## src/rtl/sm_to_bcd_conv.sv

```systemverilog
// Sign-magnitude to signed-BCD converter for the display path.
// Bit-serial double-dabble: one magnitude bit per clock, valid/ready on both sides.
module sm_to_bcd_conv #(
    parameter int WIDTH  = 17,
    parameter int DIGITS = 5
) (
    input  logic                  clk,
    input  logic                  rst_n,
    input  logic                  in_valid,
    output logic                  in_ready,
    input  logic [WIDTH-1:0]      in_sm,
    input  logic                  in_ovf,
    output logic                  out_valid,
    input  logic                  out_ready,
    output logic [4*DIGITS-1:0]   out_bcd,
    output logic                  out_neg,
    output logic                  out_ovf
);
    localparam int MW = WIDTH - 1;
    localparam int BW = 4 * DIGITS;
    localparam int CW = $clog2(WIDTH);

    typedef enum logic [1:0] {IDLE, SHIFT, DONE} state_t;

    state_t         state, state_nxt;
    logic [MW-1:0]  mag_sr;
    logic [BW-1:0]  bcd_sr, bcd_adj, bcd_shf;
    logic [CW-1:0]  cnt;
    logic           sign_q, nz_q, ovf_q;
    logic           last_shift;

    // Add-3 correction on every digit before the shift.
    for (genvar d = 0; d < DIGITS; d++) begin : g_adj
        assign bcd_adj[4*d +: 4] = (bcd_sr[4*d +: 4] >= 4'd5) ? bcd_sr[4*d +: 4] + 4'd3
                                                              : bcd_sr[4*d +: 4];
    end

    assign bcd_shf    = {bcd_adj[BW-2:0], mag_sr[MW-1]};
    assign last_shift = (state == SHIFT) && (cnt == CW'(1));

    always_ff @(posedge clk or negedge rst_n) begin
        if (!rst_n) state <= IDLE;
        else        state <= state_nxt;
    end

    always_comb begin
        state_nxt = state;
        in_ready  = 1'b0;
        out_valid = 1'b0;
        case (state)
            IDLE: begin
                in_ready = 1'b1;
                if (in_valid) state_nxt = SHIFT;
            end
            SHIFT: begin
                if (cnt == CW'(1)) state_nxt = DONE;
            end
            DONE: begin
                out_valid = 1'b1;
                if (out_ready) state_nxt = IDLE;
            end
            default: state_nxt = IDLE;
        endcase
    end

    always_ff @(posedge clk or negedge rst_n) begin
        if (!rst_n) begin
            mag_sr <= '0;
            bcd_sr <= '0;
            cnt    <= '0;
            sign_q <= 1'b0;
            nz_q   <= 1'b0;
            ovf_q  <= 1'b0;
        end else if (state == IDLE && in_valid) begin
            mag_sr <= in_sm[MW-1:0];
            bcd_sr <= '0;
            cnt    <= CW'(WIDTH - 1);
            sign_q <= in_sm[WIDTH-1];
            nz_q   <= |in_sm[MW-1:0];
            ovf_q  <= in_ovf;
        end else if (state == SHIFT) begin
            mag_sr <= {mag_sr[MW-2:0], 1'b0};
            bcd_sr <= bcd_shf;
            cnt    <= cnt - CW'(1);
        end
    end

    // Result registers only move on entry to DONE; out_valid qualifies them.
    always_ff @(posedge clk or negedge rst_n) begin
        if (!rst_n) begin
            out_bcd <= '0;
            out_neg <= 1'b0;
            out_ovf <= 1'b0;
        end else if (last_shift) begin
            out_bcd <= ovf_q ? {BW{1'b1}} : bcd_shf;
            out_neg <= ~ovf_q & sign_q & nz_q;
            out_ovf <= ovf_q;
        end
    end
endmodule

```

## config.mk

```make
export PLATFORM = asap7
export DESIGN_NAME = sm_to_bcd_conv
export DESIGN_NICKNAME = d
export VERILOG_FILES = /design/src/rtl/sm_to_bcd_conv.sv
export SDC_FILE = /design/constraint.sdc
export NUM_CORES = 1
export LEC_CHECK = 0
export BUFFER_PORTS_ARGS = -buffer_cell BUFx2_ASAP7_75t_R
export CORE_MARGIN = 1.2
export CORE_UTILIZATION = 50
export CORNER = TC
export CTS_CLUSTER_SIZE = 30
export DETAILED_ROUTE_END_ITERATION = 6
export PLACE_DENSITY = 0.81
export SYNTH_ARGS = -nofsm -noshare
export SYNTH_HDL_FRONTEND = slang
export SYNTH_SLANG_ARGS = --single-unit
```

## constraint.sdc

```tcl
# times in ps, capacitances in fF
create_clock -name clk -period 450 [get_ports clk]
set_input_delay 90 -clock clk [delete_from_list [all_inputs] [get_ports clk]]
set_output_delay 90 -clock clk [all_outputs]
set_load 1 [all_outputs]
```

==> run_results.csv, run 1 <==
group,metric,value,unit
pwr,intPower,554,uW
yosys,synth.area.top_cells,"DFFASRHQNx1 50%, AO21x1 7.0%, INVx1 4.4%, OR3x1 4.3%, AOI22x1 4.0%",
finish,area_delta_synth_final,16.2,%
sta,finalCriticalPeriod,360,ps
critical_path,end_kind,"output port",
finish,num_antenna_cells,0,
detailed_routing,drcViolationCount,0,
detailed_routing,via_per_inst,6.76,
yosys,syn_avg_cell_area,0.149,um2
global_route,grt.m3_usage,15.9,%
finish,fillCellCount,507,
global_route,grtUsageTotal,7.73,%
finish,final_cell_mix,"68 x DFFASRHQNx1, 68 x TIEHIx1, 55 x BUFx2",
critical_path,r2r_cells,4,
floorplanning,die_area,157,um2
detailed_routing,drt_first_pass_iters,3,
clock_tree,cts_max_level,3,
floorplanning,ios,46,
clock_tree,numCtsBuffers,9,
detailed_routing,antenna_left,0,
finish,finalInstanceArea,59.7,um2
place,hpwlAfterDp,676,um
critical_path,cp_cell_sequence,"INVx1 -> NOR2x1 -> BUFx2",
finish,fin_util,61.1,%
sta,clock_skew,6.17,ps
yosys,ys_types,31,
critical_path,critPathKind,"reg2out",
pwr,total_power,909,uW
global_route,top_usage_layer,"M2",
pwr,power_leakage,36.8,nW
sta,max-slew-margin-rel,47.2,%
yosys,syn_area,51.3,um2
sta,rsz0062_at_grt,"false",
worst_hold_path,worstHoldPathType,"in2async",
sta,setup_viol,0,
yosys,synth_seq_cells,68,
sta,slew_violations,0,
clock_tree,cts_tree,"done",
place,port_buffers,45,
sta,worst_hold_slack,25.9,ps
status,status,"finished, final reports clean",
pwr,irDropWorstVdd,5.27,mV
pwr,power_density,15200,mW/mm2
critical_path,worst_setup_path_start_kind,"register",
yosys,synthCells,344,
global_route,grt-ovfl-total,0,
critical_path,cp_slowest_cell,"DFFASRHQNx1",
clock_tree,clock_path_buffers,2,
yosys,yosys.area.top_type,"DFFASRHQNx1",
finish,post_route_cells_drive_above_1_share,22.3,%
detailed_routing,drtIter0Drc,115,
global_route,grt_max_degree,54,
sta,fin_tns_setup,0,ps
pwr,swShare,39.1,%
critical_path,critPathMaxFanout,20,
clock_tree,insertion_delay,64,ps
floorplanning,die_y,12.5,um
sta,fmax,2780,MHz
critical_path,worstPathArrival,270,ps
global_route,grt_pass1_vias,3382,
sta,worst_pin_slew,169,ps
clock_tree,cts_setup_buffers,0,
global_route,grt_pass1_wl,1570,um
place,post_dp_cell_area,58.0,um2
yosys,yosysTopAreaCellShare,50.2,%
floorplanning,row_count,36,
job,maxCapViolCount,0,
detailed_routing,wl,949,um
critical_path,max_stage_delay,73,ps
global_route,use_m4,2.54,%
floorplanning,start_util,52.6,%
clock_tree,clock_sinks,68,
sta,fin_crit_sh,79.9,%
pwr,p_clk_share,13.3,%
critical_path,cp.required,360,ps
pwr,combPwrFrac,47.3,%
global_route,gr-usage-m2,17.1,%
yosys,yosysSeqAreaShare,50.2,%
clock_tree,cts.clk_slew.worst_paths,35,ps
pwr,seqPwrFrac,39.4,%
floorplanning,die_w,12.5,um
place,gp_congestion,0.559,
detailed_routing,via_count,3578,
yosys,ys.warnings.count,1,
floorplanning,core_area,97.6,um2
finish,final_nets,474,
pwr,p_switching,355,uW
clock_tree,cts_resized,0,
clock_tree,ctsRootBufferMaster,"BUFx2",
sta,finalHoldViolations,0,
clock_tree,hold_buffers,0,
detailed_routing,wl_per_cell,1.79,um
[power groups by stage]
stage	Clock, mW	Combinational, mW	Sequential [mW]
after floorplan	0	0.375	0.350
after global placement	0	0.421	0.362
after detailed placement	0	0.429	0.364
after CTS	0.121	0.431	0.358
after global routing	0.128	0.453	0.364
final	0.121	0.429	0.358
[synth_stat cells (all sizes together)]
cell type  count
OR3           25
OR5            1
AO22           1
AO221          1
XOR2           1
AND2           8
NOR2           7
XNOR2          4
AND4           3
AO32          13
OA211          4
NAND2         25
INV           52
TIEHI          1
OR4            4
AO21          43
OR2            1
OA21          13
AOI21          4
NAND3          4
BUF           20
DFFASRHQN     68
AND3          11
OAI21         16
AOI22         14
[critical path: cells and delay by family, from the launching register on]
family	cells	cell delay (ps)
buffers and inverters	2	101
flip-flops	1	73
AND/OR/NAND/NOR	1	31
[per-stage QoR]
| stage | cells | setup WS [ps] |
|---|---|---|
| after global routing | 529 | 72.6 |
| after floorplan | 411 | 207 |
| after CTS | 529 | 91.1 |
| after global placement | 513 | 123 |
| after detailed placement | 513 | 115 |
| final | 529 | 90.5 |
[logic make-up after synthesis]
logic type | synth area share, %
AOI/OAI and AO/OA | 22.9
xor gates and xnor gates | 1.56
buffers and inverters | 8.66
DFF | 50.2
other | 0.0852
and+or+nand+nor | 16.6
[layer usage]
| layer | share of wire, % | routed length [um] | vias up |
|---|---|---|---|
| M1 | - | - | 1323 |
| M2 | 35 | 329 | 1983 |
| M3 | 51 | 480 | 243 |
| M4 | 12 | 113 | 29 |
| M5 | 2.7 | 26 | 0 |
| M6 | 0 | 0 | 0 |
| M7 | 0 | 0 | - |
[cell type report]
class	instances	area [um2]	share of cell area, %
Clock buffer	14	1.49	2.49
Clock inverter	2	0.160	0.269
Inverter	52	2.27	3.81
Multi-Input combinational cell	203	21.1	35.3
Sequential cell	68	25.8	43.2
Tap cell	72	2.10	3.52
Tie cell	68	2.97	4.99
Timing Repair Buffer	50	3.83	6.43
[path summary, 6_finish.rpt]
kind | start | to | slack, ps
worst max-delay path | state[0]$_DFFE_PN0P_ | out_valid | 90
worst min-delay path | rst_n | out_bcd[8]$_DFFE_PN0P_ | 26
worst max register to register | state[0]$_DFFE_PN0P_ | out_bcd[10]$_DFFE_PN0P_ | 108
worst min register to register | out_bcd[17]$_DFFE_PN0P_ | out_bcd[17]$_DFFE_PN0P_ | 55
max in group asynchronous | rst_n | mag_sr[8]$_DFFE_PN0P_ | 327
min in group clk | in_sm[16] | sign_q$_DFFE_PN0P_ | 41
[sequential cells by signal (all words and copies together), names as in the netlist]
register and count:
ovf_q 1, sign_q 1, out_neg 1, bcd_sr 20, out_bcd 20, state 2
out_ovf 1, cnt 5, mag_sr 16, nz_q 1
Note: power is estimated with default switching activity, not from simulation.
==> run 2, diff against run 1 <==
==> constraint.sdc (replaced) <==
# times in ps, capacitances in fF
create_clock -name clk -period 345 [get_ports clk]
set_input_delay 69 -clock clk [delete_from_list [all_inputs] [get_ports clk]]
set_output_delay 69 -clock clk [all_outputs]
set_load 1 [all_outputs]
==> run_results.csv, run 2 (synthesis results as in run 1) <==
group,metric,value,unit
floorplanning,start_util,52.6,%
critical_path,cpLargestDelayFamily,"buffers and inverters",
critical_path,cp.required,276,ps
worst_hold_path,worstHoldPathType,"in2async",
floorplanning,core_area,97.6,um2
global_route,grt_max_degree,48,
place,post_dp_cell_area,58.5,um2
critical_path,critPathKind,"reg2out",
floorplanning,ios,46,
clock_tree,cts.clk_slew.worst_paths,39,ps
clock_tree,hold_buffers,0,
sta,finalHoldViolations,0,
finish,fin_util,61.4,%
critical_path,critPathMaxFanout,19,
finish,fin_cells,535,
status,status,"finished, final reports clean",
critical_path,rrSetupSlack,67,ps
pwr,swShare,40.4,%
floorplanning,die_area,157,um2
sta,slew_violations,0,
sta,max-slew-margin-rel,67.6,%
global_route,grtUsageTotal,7.68,%
critical_path,critPathBufInv,3,
floorplanning,die_y,12.5,um
detailed_routing,via_count,3666,
critical_path,cp_slowest_cell,"DFFASRHQNx1",
critical_path,worst_setup_path_start_kind,"register",
critical_path,crit_path_start,"state[0]$_DFFE_PN0P_",
detailed_routing,antenna_left,0,
pwr,combPwrFrac,48.1,%
finish,num_antenna_cells,0,
pwr,p_switching,473,uW
finish,final_cell_mix,"68 x DFFASRHQNx1, 68 x TIEHIx1, 54 x BUFx2",
sta,setup_viol,0,
clock_tree,cts_setup_buffers,0,
pwr,power_leakage,37.5,nW
clock_tree,cts_tree,"done",
pwr,p_clk_share,12.2,%
sta,fin_tns_setup,0,ps
detailed_routing,drcViolationCount,0,
pwr,irDropWorstVdd,5.96,mV
critical_path,reg2reg_to,"bcd_sr[19]$_DFFE_PN0P_",
global_route,grt_pass1_wl,1560,um
finish,final_nets,480,
clock_tree,ctsRootBufferMaster,"BUFx2",
sta,worst_pin_slew,104,ps
clock_tree,cts_max_level,3,
place,port_buffers,45,
clock_tree,clock_path_buffers,2,
detailed_routing,drt_first_pass_iters,4,
finish,finalInstanceArea,60.0,um2
sta,finalCriticalPeriod,317,ps
detailed_routing,via_per_inst,6.85,
pwr,total_power,1.17,mW
clock_tree,numCtsBuffers,9,
critical_path,rr_startpoint,"state[0]$_DFFE_PN0P_",
sta,fin_crit_sh,91.8,%
pwr,intPower,699,uW
sta,clock_skew,6.15,ps
job,maxCapViolCount,0,
clock_tree,clock_sinks,68,
pwr,seqPwrFrac,39.8,%
place,dp_cells,519,
finish,area_delta_synth_final,16.8,%
clock_tree,insertion_delay,66,ps
place,gp_congestion,0.537,
sta,rsz0062_at_grt,"false",
place,hpwlAfterDp,696,um
critical_path,end_kind,"output port",
floorplanning,die_w,12.5,um
finish,reg_top3,"bcd_sr (20), out_bcd (20), mag_sr (16)",
detailed_routing,wl,948,um
global_route,grt-ovfl-total,0,
sta,fmax,3160,MHz
critical_path,worstPathArrival,248,ps
critical_path,cp_cell_sequence,"INVx1 -> BUFx3 -> NOR2x1 -> BUFx2",
detailed_routing,drtIter0Drc,102,
pwr,power_density,19600,mW/mm2
critical_path,r2r_cells,6,
global_route,grt_pass1_vias,3380,
critical_path,max_stage_delay,75,ps
floorplanning,row_count,36,
clock_tree,cts_resized,0,
detailed_routing,wl_per_cell,1.77,um
finish,post_route_cells_drive_above_1_share,23.3,%
==> run 2: cell count changes in the layout (fill, tap and decap cells not counted), sizes merged <==
cell  delta
BUF      +2
INV      +4
==> run 2: stage by stage <==
step	setup slack (ps)	hold WS, ps
floorplan	110	47.8
detailed placement	75.8	57.3
CTS	29.5	8.03
global route	16.9	5.67
finish	28.2	6.16
global placement	81.2	57.0
==> run 2: power by group through the flow <==
stage                     Clock, mW  Sequential [mW]  Combinational [mW]
after floorplan                   0            0.457               0.489
after global placement            0            0.472               0.555
after detailed placement          0            0.475               0.564
after CTS                     0.144            0.467               0.566
after global routing          0.151            0.473               0.594
final                         0.143            0.466               0.564
==> run 2: final cells by class <==
cell class / instances / area [um2]
fillers: 535 / 37.7
tie cells: 68 / 2.97
multi-input cells: 203 / 21.1
well taps: 72 / 2.10
clock buffers: 10 / 0.860
clock inverters: 6 / 0.569
repair buffers: 56 / 4.36
flip-flops and latches: 68 / 25.8
inverters: 52 / 2.27
==> run 2: how the worst max path moves through the flow <==
stage          depth (start not counted)                      to  slack (ps)
2_1_floorplan                          5   bcd_sr[8]$_DFFE_PN0P_         110
6_report                               4               out_valid          28
3_3_place_gp                           6  bcd_sr[15]$_DFFE_PN0P_          81
3_5_place_dp                           6  bcd_sr[19]$_DFFE_PN0P_          76
5_1_grt                                4               out_valid          17
4_1_cts                                4               out_valid          30
==> run 2: worst register-to-register path, stage by stage, from the launching register on <==
cell and delay, ps:
DFFASRHQNx1 75, INVx1 19, BUFx3 36, NAND2x2 41
BUFx3 47, AO21x1 30, NAND2x1 13
==> run 2: layer usage <==
| metal | vias up | global-route usage [%] | wire length, um |
|---|---|---|---|
| M4 | 35 | 2.39 | 105 |
| M5 | 0 | 2.65 | 29 |
| M6 | 0 | 0 | 0 |
| M3 | 244 | 15.9 | 482 |
| M7 | - | 0 | 0 |
| M2 | 2052 | 16.6 | 330 |
| M1 | 1335 | - | - |
==> run 3, diff against run 2 <==
--- a/config.mk
+++ b/config.mk
@@ -5,13 +5,13 @@
 export SDC_FILE = /design/constraint.sdc
 export NUM_CORES = 1
 export LEC_CHECK = 0
+export ABC_AREA = 1
 export BUFFER_PORTS_ARGS = -buffer_cell BUFx2_ASAP7_75t_R
-export CORE_MARGIN = 1.2
 export CORE_UTILIZATION = 50
 export CORNER = TC
 export CTS_CLUSTER_SIZE = 30
 export DETAILED_ROUTE_END_ITERATION = 6
-export PLACE_DENSITY = 0.81
+export PLACE_DENSITY = 0.8
 export SYNTH_ARGS = -nofsm -noshare
 export SYNTH_HDL_FRONTEND = slang
 export SYNTH_SLANG_ARGS = --single-unit
==> run_results.csv, run 3 <==
group,metric,value,unit
status,status,"finished, final reports clean",
floorplanning,ios,46,
critical_path,critPathKind,"reg2out",
place,gp_congestion,0.544,
critical_path,crit_path_start,"state[1]$_DFFE_PN0P_",
yosys,synth_flop_cell,"DFFASRHQNx1",
clock_tree,insertion_delay,65,ps
clock_tree,numCtsBuffers,9,
clock_tree,cts.clk_slew.worst_paths,35,ps
sta,finalCriticalPeriod,271,ps
worst_hold_path,hold_depth,3,
detailed_routing,via_per_inst,6.28,
critical_path,worstPathArrival,202,ps
sta,clock_skew,6.79,ps
finish,area_delta_synth_final,17.5,%
finish,final_nets,510,
clock_tree,clock_path_buffers,2,
worst_hold_path,worstHoldStart,"in_sm[7]",
yosys,syn_area,54.4,um2
pwr,power_leakage,39.1,nW
floorplanning,die_w,12.4,um
critical_path,critPathMaxFanout,4,
sta,setup_viol,0,
detailed_routing,drtIter0Drc,52,
place,dp_cells,553,
yosys,ys_types,25,
sta,worst_pin_slew,141,ps
critical_path,cp_cell_sequence,"AND2x2 -> BUFx2",
yosys,ys.warnings.count,1,
finish,final_cell_mix,"68 x DFFASRHQNx1, 68 x TIEHIx1, 65 x INVx1",
pwr,irDropWorstVdd,7.33,mV
floorplanning,start_util,51.2,%
finish,fin_cells,569,
sta,setup_ws,73.7,ps
sta,rsz0062_at_grt,"false",
sta,slew_violations,0,
yosys,synth.area.top_cells,"DFFASRHQNx1 47%, OAI21x1 10%, AOI21x1 7.5%, NAND2x1 6.4%, INVx1 5.2%",
yosys,ys_top_cells_by_count,"68 x DFFASRHQNx1, 65 x INVx1, 48 x OAI21x1",
clock_tree,clock_sinks,68,
critical_path,reg2reg_to,"out_bcd[15]$_DFFE_PN0P_",
critical_path,critPathBufInv,1,
critical_path,cp_slowest_cell,"DFFASRHQNx1",
yosys,syn_avg_cell_area,0.144,um2
worst_hold_path,worstHoldPathType,"in2reg",
place,hpwlAfterDp,679,um
clock_tree,cts_setup_buffers,0,
floorplanning,die_y,12.4,um
sta,fmax,3690,MHz
sta,fin_tns_setup,0,ps
detailed_routing,antenna_left,0,
critical_path,r2r_cells,6,
global_route,grtUsageTotal,8.01,%
sta,fin_crit_sh,78.6,%
yosys,yosysTopAreaCellShare,47.4,%
detailed_routing,via_count,3576,
finish,reg_top3,"bcd_sr (20), out_bcd (20), mag_sr (16)",
sta,finalHoldViolations,0,
critical_path,rrSetupSlack,77,ps
clock_tree,cts_tree,"done",
finish,fin_util,60.1,%
critical_path,cpLargestDelayFamily,"flip-flops",
detailed_routing,wl,919,um
detailed_routing,wl_per_cell,1.62,um
yosys,synth_seq_cells,68,
yosys,async_reset_ff_share,100,%
global_route,grt_max_degree,69,
sta,max-slew-margin-rel,55.8,%
detailed_routing,drt_first_pass_iters,3,
floorplanning,core_area,106,um2
pwr,total_power,1.38,mW
job,maxCapViolCount,0,
yosys,yosysSeqAreaShare,47.4,%
yosys,synth_most_common_cell,"DFFASRHQNx1",
place,pre_cts_ws,83.7,ps
finish,num_antenna_cells,0,
critical_path,max_stage_delay,82,ps
clock_tree,ctsRootBufferMaster,"BUFx2",
yosys,yosys.area.top_type,"DFFASRHQNx1",
global_route,grt_pass1_wl,1590,um
finish,post_route_cells_drive_above_1_share,19.3,%
clock_tree,cts_max_level,3,
critical_path,rr_startpoint,"cnt[1]$_DFFE_PN0P_",
global_route,grt-ovfl-total,0,
critical_path,end_kind,"output port",
critical_path,worst_setup_path_start_kind,"register",
clock_tree,cts_resized,0,
place,port_buffers,45,
critical_path,cp.required,276,ps
yosys,synthCells,377,
floorplanning,row_count,38,
worst_hold_path,hold_end,"mag_sr[7]$_DFFE_PN0P_",
floorplanning,die_area,155,um2
global_route,grt_pass1_vias,3463,
detailed_routing,drcViolationCount,0,
finish,fillCellCount,540,
clock_tree,hold_buffers,0,
pwr,power_density,21600,mW/mm2
==> run 3: worst register-to-register path: stages, from the launching register on <==
cell and delay (ps):
DFFASRHQNx1 86, NAND2x1 27, NOR2x1 25, NAND3x2 19
BUFx3 52, NAND2x1 28, OAI21x1 11
==> run 3: routing by layer <==
| metal | wire length (um) | part of all wire (%) | global-route usage (%) |
|---|---|---|---|
| M2 | 347 | 38 | 18.5 |
| M3 | 448 | 49 | 15.5 |
| M4 | 95 | 10 | 2.82 |
| M5 | 28 | 3.0 | 2.61 |
| M6 | 0 | 0 | 0 |
| M7 | 0 | 0 | 0 |
==> run 3: cells by family after synthesis <==
group,share of synthesized area [%]
and+or+nand+nor,15.3
DFF,47.4
buffers and inverters,8.57
other,0.0804
xor gates and xnor gates,2.95
AOI/OAI and AO/OA,25.8
==> run 3: layout make-up <==
class | instances | area, um2 | share of cell area (%)
flip-flops and latches | 68 | 25.8 | 40.3
multi-input cells | 219 | 23.9 | 37.4
repair buffers | 54 | 4.13 | 6.45
inverters | 68 | 3.02 | 4.72
tie cells | 68 | 2.97 | 4.65
well taps | 76 | 2.22 | 3.47
clock buffers | 15 | 1.82 | 2.85
clock inverters | 1 | 0.0729 | 0.114
==> run 3: where the power goes <==
part / switching (mW) / internal (mW)
logic: 0.449 / 0.282
registers: 0.0886 / 0.386
clock network: 0.0819 / 0.0947
total: 0.619 / 0.762
==> run 3: worst max path at each step <==
stage | end | slack (ps) | cells after the start
6_report | in_ready | 74 | 2
5_1_grt | in_ready | 62 | 2
4_1_cts | in_ready | 72 | 2
3_5_place_dp | out_bcd[12]$_DFFE_PN0P_ | 84 | 6
3_3_place_gp | out_bcd[11]$_DFFE_PN0P_ | 89 | 6
2_1_floorplan | out_bcd[17]$_DFFE_PN0P_ | 105 | 6
==> run 3: per-stage QoR <==
step / instance area, um2 / hold slack, ps
after global placement: 62.1 / 56.3
after global routing: 63.9 / 12.2
after detailed placement: 62.1 / 56.4
final: 63.9 / 17.5
after CTS: 63.9 / 16.9
after floorplan: 57.4 / 47.8
